**src/rtl/axis_ramp_src_if.sv**
```systemverilog
// AXI-stream video bus carrying the ramp pattern from source to sink.
// tuser: [0] SOF, [1] EOF, [2] SOL, [3] EOL.
interface axis_ramp_src_if;
   logic        aclk_tready;
   logic        aclk_tvalid;
   logic [3:0]  aclk_tuser;
   logic        aclk_tlast;
   logic [63:0] aclk_tdata;

   modport master (input aclk_tready, output aclk_tvalid, aclk_tuser, aclk_tlast, aclk_tdata);
   modport slave  (output aclk_tready, input aclk_tvalid, aclk_tuser, aclk_tlast, aclk_tdata);
endinterface

```
**src/rtl/axis_ramp_src.sv**
```systemverilog
// Test-pattern source: one start pulse emits a frame of y lines. Each line
// carries an x-pixel horizontal ramp, with LINE_GAP idle cycles between lines.
module axis_ramp_src #(
   parameter int LINE_GAP = 4
) (
   input  logic                   aclk,
   input  logic                   aclk_reset_n,
   input  logic                   aclk_start,
   input  logic [2:0]             aclk_pixel_width,
   input  logic [12:0]            aclk_x_size,
   input  logic [11:0]            aclk_y_size,
   output logic                   aclk_busy,
   axis_ramp_src_if.master        axis
);
   localparam int GW = (LINE_GAP > 1) ? $clog2(LINE_GAP) : 1;

   typedef enum logic [1:0] {IDLE, LINE, GAP} state_t;

   state_t        state_q, state_d;
   logic          pw2_q, pw2_d;
   logic [12:0]   x_q, x_d;
   logic [11:0]   y_q, y_d;
   logic [15:0]   bpl_q, bpl_d;
   logic [15:0]   beat_q, beat_d;
   logic [11:0]   line_q, line_d;
   logic [GW-1:0] gap_q, gap_d;
   logic          busy_q, busy_d;
   logic          tvalid_q, tvalid_d;
   logic [3:0]    tuser_q, tuser_d;
   logic          tlast_q, tlast_d;
   logic [63:0]   tdata_q, tdata_d;

   logic          start_ok, xfer, last_beat, last_line;
   logic          g_pw2, load;
   logic [12:0]   g_x;
   logic [11:0]   g_y;
   logic [15:0]   g_bpl, g_xbytes;
   logic [15:0]   ld_beat, pix;
   logic [11:0]   ld_line;
   logic [63:0]   gen_data;
   logic [3:0]    gen_user;
   logic          gen_first, gen_last;

   // busy_q still high in IDLE marks the post-EOF cycle where starts are ignored
   assign start_ok  = (state_q == IDLE) && !busy_q && aclk_start &&
                      (aclk_x_size != '0) && (aclk_y_size != '0) &&
                      ((aclk_pixel_width == 3'd1) || (aclk_pixel_width == 3'd2));
   assign xfer      = tvalid_q && axis.aclk_tready;
   assign last_beat = (beat_q == bpl_q - 16'd1);
   assign last_line = (line_q == y_q - 12'd1);

   // In IDLE the beat generator sees the live config so beat 0 loads on start
   assign g_pw2    = (state_q == IDLE) ? (aclk_pixel_width == 3'd2) : pw2_q;
   assign g_x      = (state_q == IDLE) ? aclk_x_size : x_q;
   assign g_y      = (state_q == IDLE) ? aclk_y_size : y_q;
   assign g_xbytes = g_pw2 ? {2'b00, g_x, 1'b0} : {3'b000, g_x};
   assign g_bpl    = (state_q == IDLE) ? ((g_xbytes + 16'd7) >> 3) : bpl_q;

   always_comb begin
      gen_data = '0;
      pix      = '0;
      if (!g_pw2) begin
         for (int j = 0; j < 8; j++) begin
            pix = {ld_beat[12:0], 3'b000} + 16'(j);
            if (pix < {3'b000, g_x}) gen_data[8*j +: 8] = pix[7:0];
         end
      end else begin
         for (int j = 0; j < 4; j++) begin
            pix = {ld_beat[13:0], 2'b00} + 16'(j);
            if (pix < {3'b000, g_x}) gen_data[16*j +: 16] = pix;
         end
      end
   end

   assign gen_first = (ld_beat == '0);
   assign gen_last  = (ld_beat == g_bpl - 16'd1);
   assign gen_user  = {gen_last  && (ld_line != g_y - 12'd1),
                       gen_first && (ld_line != '0),
                       gen_last  && (ld_line == g_y - 12'd1),
                       gen_first && (ld_line == '0)};

   always_comb begin
      state_d  = state_q;
      pw2_d    = pw2_q;
      x_d      = x_q;
      y_d      = y_q;
      bpl_d    = bpl_q;
      beat_d   = beat_q;
      line_d   = line_q;
      gap_d    = gap_q;
      busy_d   = busy_q;
      tvalid_d = tvalid_q;
      tuser_d  = tuser_q;
      tlast_d  = tlast_q;
      tdata_d  = tdata_q;
      load     = 1'b0;
      ld_beat  = beat_q + 16'd1;
      ld_line  = line_q;
      case (state_q)
         IDLE: begin
            busy_d = 1'b0;
            if (start_ok) begin
               pw2_d   = g_pw2;
               x_d     = g_x;
               y_d     = g_y;
               bpl_d   = g_bpl;
               busy_d  = 1'b1;
               load    = 1'b1;
               ld_beat = '0;
               ld_line = '0;
               state_d = LINE;
            end
         end
         LINE: begin
            if (xfer) begin
               if (!last_beat) begin
                  load = 1'b1;
               end else if (last_line) begin
                  state_d = IDLE;
               end else if (LINE_GAP == 0) begin
                  load    = 1'b1;
                  ld_beat = '0;
                  ld_line = line_q + 12'd1;
               end else begin
                  state_d = GAP;
                  gap_d   = '0;
                  line_d  = line_q + 12'd1;
               end
               if (!load) begin
                  tvalid_d = 1'b0;
                  tuser_d  = '0;
                  tlast_d  = 1'b0;
                  tdata_d  = '0;
               end
            end
         end
         GAP: begin
            if (gap_q == GW'(LINE_GAP - 1)) begin
               load    = 1'b1;
               ld_beat = '0;
               state_d = LINE;
            end else begin
               gap_d = gap_q + 1'b1;
            end
         end
         default: state_d = IDLE;
      endcase
      if (load) begin
         beat_d   = ld_beat;
         line_d   = ld_line;
         tvalid_d = 1'b1;
         tdata_d  = gen_data;
         tuser_d  = gen_user;
         tlast_d  = gen_last;
      end
   end

   always_ff @(posedge aclk or negedge aclk_reset_n) begin
      if (!aclk_reset_n) begin
         state_q  <= IDLE;
         pw2_q    <= 1'b0;
         x_q      <= '0;
         y_q      <= '0;
         bpl_q    <= '0;
         beat_q   <= '0;
         line_q   <= '0;
         gap_q    <= '0;
         busy_q   <= 1'b0;
         tvalid_q <= 1'b0;
         tuser_q  <= '0;
         tlast_q  <= 1'b0;
         tdata_q  <= '0;
      end else begin
         state_q  <= state_d;
         pw2_q    <= pw2_d;
         x_q      <= x_d;
         y_q      <= y_d;
         bpl_q    <= bpl_d;
         beat_q   <= beat_d;
         line_q   <= line_d;
         gap_q    <= gap_d;
         busy_q   <= busy_d;
         tvalid_q <= tvalid_d;
         tuser_q  <= tuser_d;
         tlast_q  <= tlast_d;
         tdata_q  <= tdata_d;
      end
   end

   assign aclk_busy        = busy_q;
   assign axis.aclk_tvalid = tvalid_q;
   assign axis.aclk_tuser  = tuser_q;
   assign axis.aclk_tlast  = tlast_q;
   assign axis.aclk_tdata  = tdata_q;
endmodule

```
**src/flat_wrapper.sv**
```systemverilog
// flat-port wrapper written by rule: the top's interface ports become plain ports
module axis_ramp_src_flat 
#(
   parameter int LINE_GAP = 4
)
  (aclk, aclk_reset_n, aclk_start, aclk_pixel_width, aclk_x_size, aclk_y_size, aclk_busy, axis_aclk_tready, axis_aclk_tvalid, axis_aclk_tuser, axis_aclk_tlast, axis_aclk_tdata);
  axis_ramp_src_if axis_i ();
  input  logic aclk;
  input  logic aclk_reset_n;
  input  logic aclk_start;
  input  logic [2:0] aclk_pixel_width;
  input  logic [12:0] aclk_x_size;
  input  logic [11:0] aclk_y_size;
  output logic aclk_busy;
  input wire logic [$bits(axis_i.aclk_tready)-1:0] axis_aclk_tready;
  output wire logic [$bits(axis_i.aclk_tvalid)-1:0] axis_aclk_tvalid;
  output wire logic [$bits(axis_i.aclk_tuser)-1:0] axis_aclk_tuser;
  output wire logic [$bits(axis_i.aclk_tlast)-1:0] axis_aclk_tlast;
  output wire logic [$bits(axis_i.aclk_tdata)-1:0] axis_aclk_tdata;
  assign axis_i.aclk_tready = axis_aclk_tready;
  assign axis_aclk_tvalid = axis_i.aclk_tvalid;
  assign axis_aclk_tuser = axis_i.aclk_tuser;
  assign axis_aclk_tlast = axis_i.aclk_tlast;
  assign axis_aclk_tdata = axis_i.aclk_tdata;
  axis_ramp_src #(.LINE_GAP(LINE_GAP)) u_core (.aclk(aclk), .aclk_reset_n(aclk_reset_n), .aclk_start(aclk_start), .aclk_pixel_width(aclk_pixel_width), .aclk_x_size(aclk_x_size), .aclk_y_size(aclk_y_size), .aclk_busy(aclk_busy), .axis(axis_i));
endmodule
```
**config.mk**
```make
export PLATFORM = ihp-sg13g2
export DESIGN_NAME = axis_ramp_src_flat
export DESIGN_NICKNAME = d
export VERILOG_FILES = /design/src/rtl/axis_ramp_src_if.sv /design/src/rtl/axis_ramp_src.sv /design/src/flat_wrapper.sv
export SDC_FILE = /design/constraint.sdc
export NUM_CORES = 1
export LEC_CHECK = 0
export BUFFER_PORTS_ARGS = -buffer_cell sg13g2_buf_2
export CORE_MARGIN = 20
export CORE_UTILIZATION = 35
export CTS_CLUSTER_SIZE = 4
export DETAILED_ROUTE_END_ITERATION = 8
export SYNTH_ARGS = -nofsm -noshare
export SYNTH_HDL_FRONTEND = slang
export SYNTH_SLANG_ARGS = --single-unit
export TNS_END_PERCENT = 1
```
**constraint.sdc**
```tcl
create_clock -name aclk -period 2.84 [get_ports aclk]
set_input_delay 0.284 -clock aclk [delete_from_list [all_inputs] [get_ports aclk]]
set_output_delay 0.284 -clock aclk [all_outputs]
set_load 0.005 [all_outputs]
```
**Word-level counts from Yosys, hierarchy flattened**

Cells that the tools add are included.

- Logic and storage cells: 147
- Register bits: 145
- Output and inout bits: 71
- Input bits: 32

- Add/sub/neg operators: 18
- Order comparisons: 12
- Equality and inequality tests: 18
- Reduce and logical (&&, ||, !) cells: 27
- Muxes and demuxes: 59

Operators by type and width:

| kind | count |
|---|---|
| $mux W64 | 5 |
| $lt A16 B13 Y1 | 12 |
| $mux W16 | 7 |
| $mux W12 | 8 |
| $add A16 B3 Y16 const B | 5 |
| $add A16 B2 Y16 const B | 4 |
| $mux W8 | 8 |
| $add A16 B1 Y16 const B | 3 |
| $eq A16 B16 Y1 | 2 |
| $pmux W16 S2 | 1 |
| $sub A16 B1 Y16 const B | 2 |
| $eq A12 B12 Y1 | 2 |
| $reduce_bool A12 Y1 | 2 |
| $sub A12 B1 Y12 const B | 2 |
| $mux W2 | 9 |
| $logic_not A16 Y1 | 1 |
| $mux W4 | 4 |
| $mux W14 | 1 |
| $mux W13 | 1 |
| $reduce_bool A13 Y1 | 1 |
| $add A12 B1 Y12 const B | 1 |
| $logic_not A12 Y1 | 1 |
| $mux W1 | 12 |
| $ne A12 B12 Y1 | 1 |
| 19 further kinds | 39 |

**Logic depth before layout (Yosys ltp)**

Gate-level depths: netlist of the first run.

- Depth after elaboration: 13
- Mapped depth: 21
- Depth with buffers taken out: 13

**Least setup slack after synthesis of the first run**

Ideal clock, no wire load.

- Path kind: register to register
- From: register u_core.state_q[0]
- To: register u_core.tuser_q[1] (netlist: u_core.axis.aclk_tuser[1])
- Library setup time: 0.129 ns
- Slack: 0.273 ns
- Cell stages (with the launch flop): 21
- Arrival: 2.439 ns
- Path through: dfrbpq_1 buf_8 or2_1 buf_4 mux2_1 buf_4 nand2_2 a221oi_1 buf_4 a21o_2 nand4_1 buf_4 a221oi_1 nand3_1 buf_1 a221oi_1 buf_1 mux4_1 nor2_1 o21ai_1 o21ai_1

- Longest elaborated chain between the ends: 11
- Elaborated cells on any way between the ends: 30
- Classes of those cells: add/sub: 3; eq/ne: 5; mux: 12; reduce/logical: 10

Ends and longest elaborated chain:

| element | line | source |
|---|---|---|
| start: declaration | axis_ramp_src.sv:19 | `state_t state_q, state_d;` |
| start signal: assignment | axis_ramp_src.sv:174 | `state_q <= state_d;` |
| parallel branches: the longest is 11 deep, another holds $add A16 B3 Y16 | - |  |
| end signal: assignment | axis_ramp_src.sv:184 | `tuser_q <= tuser_d;` |
| end: declaration | axis_ramp_src.sv:29 | `logic [3:0] tuser_q, tuser_d;` |

Parallel ways; which one is timed is not known.
A chain may end at the register's enable or synchronous reset.

**Final worst setup path of the first run**

- From: register u_core.state_q[0]
- To: register u_core.tuser_q[3] (netlist: u_core.axis.aclk_tuser[3])

- Longest elaborated chain between the ends: 11
- Elaborated cells on any way between the ends: 30
- Classes of those cells: add/sub: 3; eq/ne: 5; mux: 12; reduce/logical: 10

Ends and longest elaborated chain:

| element |
|---|
| parallel branches: the longest is 11 deep, another holds $add A16 B3 Y16 |

Parallel ways; which one is timed is not known.

==> out/qor.yml, run 1 <==
outcome:
  violations: "fanout limit"
  status: "finished with violations"
detailed_routing:
  totalWireLength_mm: 49.5
  vias_per_cell: 6.72
  dr.pass1.iters: 4
  routedWlPerCell_um: 30.4
  antenna_left: 0
  drc_errors: 0
  drtIter0Drc: 634
  vias: 10953
worst_setup_path:
  path_common_cell: "buf_2"
  critPathMaxFanout: 7
  cp-start-kind: "flip-flop"
  crit_path_cell_trace: "buf_2 > nor4_2 > a21oi_2 > nand2_2 > a221oi_1 > buf_2 > buf_1 > mux2_1 > nand3_1 > a221oi_1 > buf_2 > buf_1 > or2_1 > a21o_1 > nand4_1 > nor4_2 > buf_2 > o21ai_1 > o21ai_1"
  required_ns: 3.08
  crit_type: "reg -> reg"
  endpoint_kind: "flip-flop"
  arrival_ns: 2.91
  slowest_delay_ns: 0.19
  critPathSlowestCell: "a221oi_1"
die:
  dieArea_um2: 75300
  fp-row-count: 61
  io_pins: 103
  tap_cells: 0
  die_y_um: 274
  core_um2: 53900
  die_x_um: 274
  initial_core_util: 0.357
final_layout:
  syn_to_final_growth_pct: 16.2
  antenna_cells: 0
  final_area_um2: 22300
  drive_gt1_frac: 0.126
  nets: 1650
  nFillCells: 3410
power_and_ir_drop:
  p_int_w: 0.00744
  p_sw_w: 0.00402
  seqPwrFrac: 0.359
  p_per_area_nw_per_um2: 513
  clockPowerShare: 0.216
  ir_drop_uv: 10400
  p_leak_nw: 2080
  combPwrFrac: 0.425
  swShare: 0.351
placement:
  numPortBuffers: 99
  gp_congestion: 0.510
  dpl_cell_area_um2: 20500
  dp_hpwl_mm: 39.2
clocking:
  numClockSinks: 142
  clock-root-buffer: "buf_8"
  clockBufferDepth: 3
  cts_tree: "built"
  worstSkewPairLatency_ns: 0.37
  htree_levels: 5
  cts_inserted_buffers: 49
  ctsHoldBuffers: 0
  clk_pin_slew_worst_paths_ns: 0.03
sta:
  slew_violations: 0
  rsz0062_at_grt: "true"
  worst_pin_slew_ns: 0.487
  setup-violations-final: 0
  final.period_utilization: 0.943
  max_freq_ghz: 0.373
  whs_ns: 0.118
  hold_viol: 0
  fin_skew_ns: 0.0111
  fin_crit_ns: 2.68
  max_slew_margin: 0.806
  drv_fanout: 1
yosys:
  syn_area_per_cell_um2: 13.9
  synth_cell_type_count: 37
  ys_warn_count: 1
  yosysSeqAreaShare: 0.362
  ys_ff_latch: 142
  syn_area_um2: 19200
  syn_inst: 1387
run:
  drv_cap: 0
grt:
  grt_max_degree: 17
  gr-usage-all-layers: 0.0842
  grt_pass1_vias: 10639
  grt_pass1_wl_mm: 75.0
  overflow: 0
  antenna_found_initial: 0
worst_hold_path:
  min_path_type: "in -> reg"
==> synth_stat cells <==
library cell,number,area share
nor2_2,2,0.0011
nor2b_1,20,0.0094
a21oi_1,80,0.038
nor4_1,29,0.016
or2_1,15,0.0071
nand2b_1,30,0.014
nor3_1,28,0.013
xnor2_1,71,0.054
nand4_1,31,0.018
nand2_2,2,0.0011
buf_8,3,0.0037
a21o_2,1,0.00075
and3_1,11,0.0073
nor2_1,94,0.035
a21oi_2,1,0.00075
or4_1,5,0.0038
buf_4,8,0.0060
xor2_1,29,0.022
nand2_1,136,0.051
o21ai_1,147,0.069
dfrbpq_1,142,0.36
or3_1,6,0.0040
a22oi_1,63,0.036
nor3_2,2,0.0017
mux2_1,50,0.047
mux4_1,1,0.0020
and4_1,15,0.011
buf_2,21,0.0099
nand3_1,65,0.031
inv_1,54,0.015
inv_2,1,0.00038
and2_1,37,0.017
tielo,1,0.00038
a21o_1,40,0.026
a221oi_1,18,0.014
buf_1,120,0.045
nand3b_1,8,0.0053
==> critical path, delay by kind of cell, from the launching register on <==
family,cells,cell delay (ns)
mux,1,0.11
buf+inv,6,0.77
flops,1,0.18
simple gates,6,0.73
compound gates,6,0.75
==> flip-flops by register name, indices dropped and copies added, names as in the netlist <==
register	cells
u_core.axis.aclk_tdata	61
u_core.beat_q	16
u_core.bpl_q	16
u_core.x_q	13
u_core.line_q	12
u_core.y_q	12
u_core.axis.aclk_tuser	4
u_core.gap_q	2
u_core.state_q	2
u_core.aclk_busy	1
u_core.axis.aclk_tlast	1
u_core.axis.aclk_tvalid	1
u_core.pw2_q	1
==> routing by layer <==
metal	up-vias	routed length (um)	GRT usage
Metal1	5397	-	-
Metal3	395	20800	0.125
Metal4	4	2490	0.00131
Metal2	5157	26200	0.220
Metal5	-	60	0
==> cell type report <==
class                      instances  area [um^2]  share of cell area
multi-input combinational       1037        10800               0.483
sequential                       142         6960               0.311
timing repair buffer             330         2700               0.121
clock buffer                      49         1500              0.0673
inverter                          55          301              0.0135
clock inverter                    14         76.2             0.00341
tie                                3         21.8            0.000975
==> cell usage in the layout (no fill, tap or decap), drive strengths merged, types with 8 or more instances in the layout <==
master,n
buf,379
o21ai,147
dfrbpq,142
nand2,138
nor2,96
a21oi,81
xnor2,71
inv,69
nand3,65
a22oi,63
mux2,50
a21o,41
and2,37
nand4,31
nand2b,30
nor3,30
xor2,29
nor4,29
nor2b,20
a221oi,18
or2,15
and4,15
and3,11
nand3b,8
==> cell families after synthesis <==
logic type,synth area share
other,0.000377
xor gates and xnor gates,0.0755
AOI/OAI and AO/OA,0.184
muxes,0.0492
and+or+nand+nor,0.248
DFF,0.362
buffers and inverters,0.0806
==> worst paths after layout <==
check                                          start                    endpoint  slack, ns  cells after the start
setup / recovery                   u_core.state_q[0]   u_core.axis.aclk_tuser[3]       0.16                     19
hold / removal                        aclk_y_size[4]               u_core.y_q[4]       0.12                      2
setup reg to reg                   u_core.state_q[0]   u_core.axis.aclk_tuser[3]       0.16                     19
hold reg to reg            u_core.axis.aclk_tuser[2]   u_core.axis.aclk_tuser[2]       0.28                      2
max in group asynchronous               aclk_reset_n             u_core.bpl_q[1]       1.77                      4
min in group asynchronous               aclk_reset_n  u_core.axis.aclk_tdata[62]       0.21                      1
==> stage by stage <==
stage | power, W | setup slack (ns) | setup TNS [ns] | util | cells
after floorplan | 0.00733 | 0.273 | 0 | - | 1389
after global placement | 0.00875 | 0.0436 | 0 | 0.381 | 1549
after detailed placement | 0.00882 | -0.00634 | -0.00634 | 0.381 | 1549
after CTS | 0.0113 | 0.0209 | 0 | 0.410 | 1614
after global routing | 0.0121 | -0.0905 | -0.159 | 0.415 | 1630
final | 0.0115 | 0.162 | 0 | 0.415 | 1630
==> power groups by stage <==
stage / Clock [W] / Combinational, W / Sequential, W
after global placement: 0 / 0.00463 / 0.00412
final: 0.00248 / 0.00487 / 0.00411
after detailed placement: 0 / 0.00470 / 0.00413
after floorplan: 0 / 0.00337 / 0.00396
after global routing: 0.00258 / 0.00536 / 0.00417
after CTS: 0.00248 / 0.00474 / 0.00411
==> what timing repair did <==
item | in CTS | in global routing
setup buffers | 2 | 16
setup endpoints to repair | 2 | 31
gates resized for setup | 0 | 20
pin swaps | 1 | 12
(Power assumes the default switching activity.)
==> run 2, diff against run 1 <==
- CORE_UTILIZATION: 35 -> 61
- PLACE_DENSITY: unset -> 0.83
- SETUP_SLACK_MARGIN: unset -> 0.5
- SLEW_MARGIN: unset -> 5
==> run 2 against run 1 <==
Compared with the run above:
- the run still ends with fanout limit unresolved
- critical path depth down 2
- global-route usage up 5.0 points
- clock-buffer cell count unchanged
- wire length up 0.70%
- clock power about the same
- combinational power up 12%
- sequential share of layout area down 1.1 points
- cell count up 0.86%
- flip-flop and latch count unchanged
- maximum frequency down 2.3%
- register-to-register slack worse by 0.06 ns
- critical endpoint is now u_core.axis.aclk_tuser[1]
- largest power group unchanged
- highest routed layer unchanged
==> out/qor.yml, run 2 (synthesized netlist as in run 1, its figures left out) <==
worst_setup_path:
  crit_type: "reg -> reg"
  critPathMaxFanout: 7
  required_ns: 3.08
  critPathTopFamily: "simple AND/OR/NAND/NOR gates"
  arrival_ns: 2.99
  slowest_delay_ns: 0.25
  crit_path_cell_trace: "buf_2 > nor2_2 > buf_1 > nand3_1 > a221oi_1 > buf_1 > and3_1 > a21o_1 > nand4_1 > nor2_2 > nand3_1 > buf_2 > mux2_1 > a221oi_1 > nor3_2 > o21ai_1 > o21ai_1"
  cp.buffers_inverters: 4
  cp-start-kind: "flip-flop"
  critPathSlowestCell: "a221oi_1"
  endpoint_kind: "flip-flop"
sta:
  drv_fanout: 1
  max_freq_ghz: 0.365
  slew_violations: 0
  whs_ns: 0.130
  max_slew_margin: 0.817
  fin_crit_ns: 2.74
  hold_viol: 0
  fin_skew_ns: 0.0171
  final.period_utilization: 0.965
  rsz0062_at_grt: "true"
  worst_pin_slew_ns: 0.460
  setup_tns_ns: 0
  setup-violations-final: 0
placement:
  gp_congestion: 0.541
  numPortBuffers: 99
  dp_hpwl_mm: 36.7
clocking:
  worstSkewPairLatency_ns: 0.38
  htree_levels: 5
  numClockSinks: 142
  cts_tree: "built"
  cts_inserted_buffers: 49
  clockBufferDepth: 3
  clk_pin_slew_worst_paths_ns: 0.03
  ctsHoldBuffers: 0
  clock-root-buffer: "buf_8"
power_and_ir_drop:
  p_leak_nw: 666
  swShare: 0.356
  p_per_area_nw_per_um2: 519
  p_int_w: 0.00775
  combPwrFrac: 0.453
  clockPowerShare: 0.203
  ir_drop_uv: 7830
  seqPwrFrac: 0.344
  p_sw_w: 0.00429
die:
  fp-row-count: 46
  tap_cells: 0
  initial_core_util: 0.624
  core_um2: 30800
  io_pins: 103
  die_y_um: 218
  dieArea_um2: 47300
  die_x_um: 218
final_layout:
  drive_gt1_frac: 0.175
  antenna_cells: 0
  final_common_cell: "buf_1"
  syn_to_final_growth_pct: 20.6
  final_cell_mix: "buf_1, o21ai_1, dfrbpq_1"
  nets: 1664
  largest_reg_flops: 61
detailed_routing:
  vias: 11673
  antenna_left: 0
  totalWireLength_mm: 49.9
  dr.pass1.iters: 5
  drtIter0Drc: 1019
  vias_per_cell: 7.10
  drc_errors: 0
  routedWlPerCell_um: 30.3
grt:
  grt_pass1_wl_mm: 75.3
  antenna_found_initial: 0
  overflow: 0
  gr-usage-all-layers: 0.134
  grt_pass1_vias: 10943
  grt_max_degree: 17
run:
  drv_cap: 0
worst_hold_path:
  min_path_type: "in -> reg"
outcome:
  violations: "fanout limit"
  status: "finished with violations"
[run 2: changes by cell type in the layout (fill, tap and decap cells not counted), sizes merged]
| cell | delta |
|---|---|
| buf | +14 |
[run 2: final cells by class]
cell class                      count  area (um^2)
Inverter                           55          307
Sequential cell                   142         6960
Tie cell                            3         21.8
Clock inverter                     14         76.2
Fill cell                        1285         7600
Multi-Input combinational cell   1037        11000
Timing Repair Buffer              344         3300
Clock buffer                       49         1500
[run 2: repair_timing]
action,CTS,global route
pin swaps,32,69
gates resized for setup,32,107
endpoints found under the setup margin,90,93
setup buffers,37,2
[run 2: metrics by stage]
| stage | util | cell area, um^2 | setup WS, ns | instances | power [W] |
|---|---|---|---|---|---|
| after floorplan | - | 19200 | 0.342 | 1389 | 0.00733 |
| after global placement | 0.665 | 20500 | -0.0113 | 1541 | 0.00868 |
| after detailed placement | 0.666 | 20500 | -0.0894 | 1542 | 0.00884 |
| after CTS | 0.733 | 22600 | 0.255 | 1642 | 0.0115 |
| after global routing | 0.753 | 23200 | -0.0607 | 1644 | 0.0126 |
| final | 0.753 | 23200 | 0.0986 | 1644 | 0.0120 |
[run 2: worst paths after layout]
path	start	endpoint	slack, ns	depth (start not counted)
min	aclk_y_size[4]	u_core.y_q[4]	0.13	2
max in group asynchronous	aclk_reset_n	u_core.y_q[5]	1.88	4
min reg2reg	u_core.axis.aclk_tuser[2]	u_core.axis.aclk_tuser[2]	0.28	2
max reg2reg	u_core.state_q[0]	u_core.axis.aclk_tuser[1]	0.1	17
min in group asynchronous	aclk_reset_n	u_core.axis.aclk_tdata[16]	0.14	1
max	u_core.state_q[0]	u_core.axis.aclk_tuser[1]	0.1	17
[run 2: per-layer routing]
| layer | global-route usage | wire, um | share of wire |
|---|---|---|---|
| Metal2 | 0.343 | 24000 | 0.48 |
| Metal3 | 0.194 | 20300 | 0.41 |
| Metal4 | 0.0150 | 5440 | 0.11 |
| Metal5 | 0.00109 | 177 | 0.0035 |
[run 2: power by group through the flow]
stage	Combinational [W]	Sequential (W)	Clock, W
4_1_cts	0.00495	0.00413	0.00244
2_1_floorplan	0.00337	0.00396	0
5_1_grt	0.00587	0.00421	0.00255
3_5_place_dp	0.00470	0.00414	0
3_3_place_gp	0.00456	0.00412	0
6_report	0.00546	0.00415	0.00245
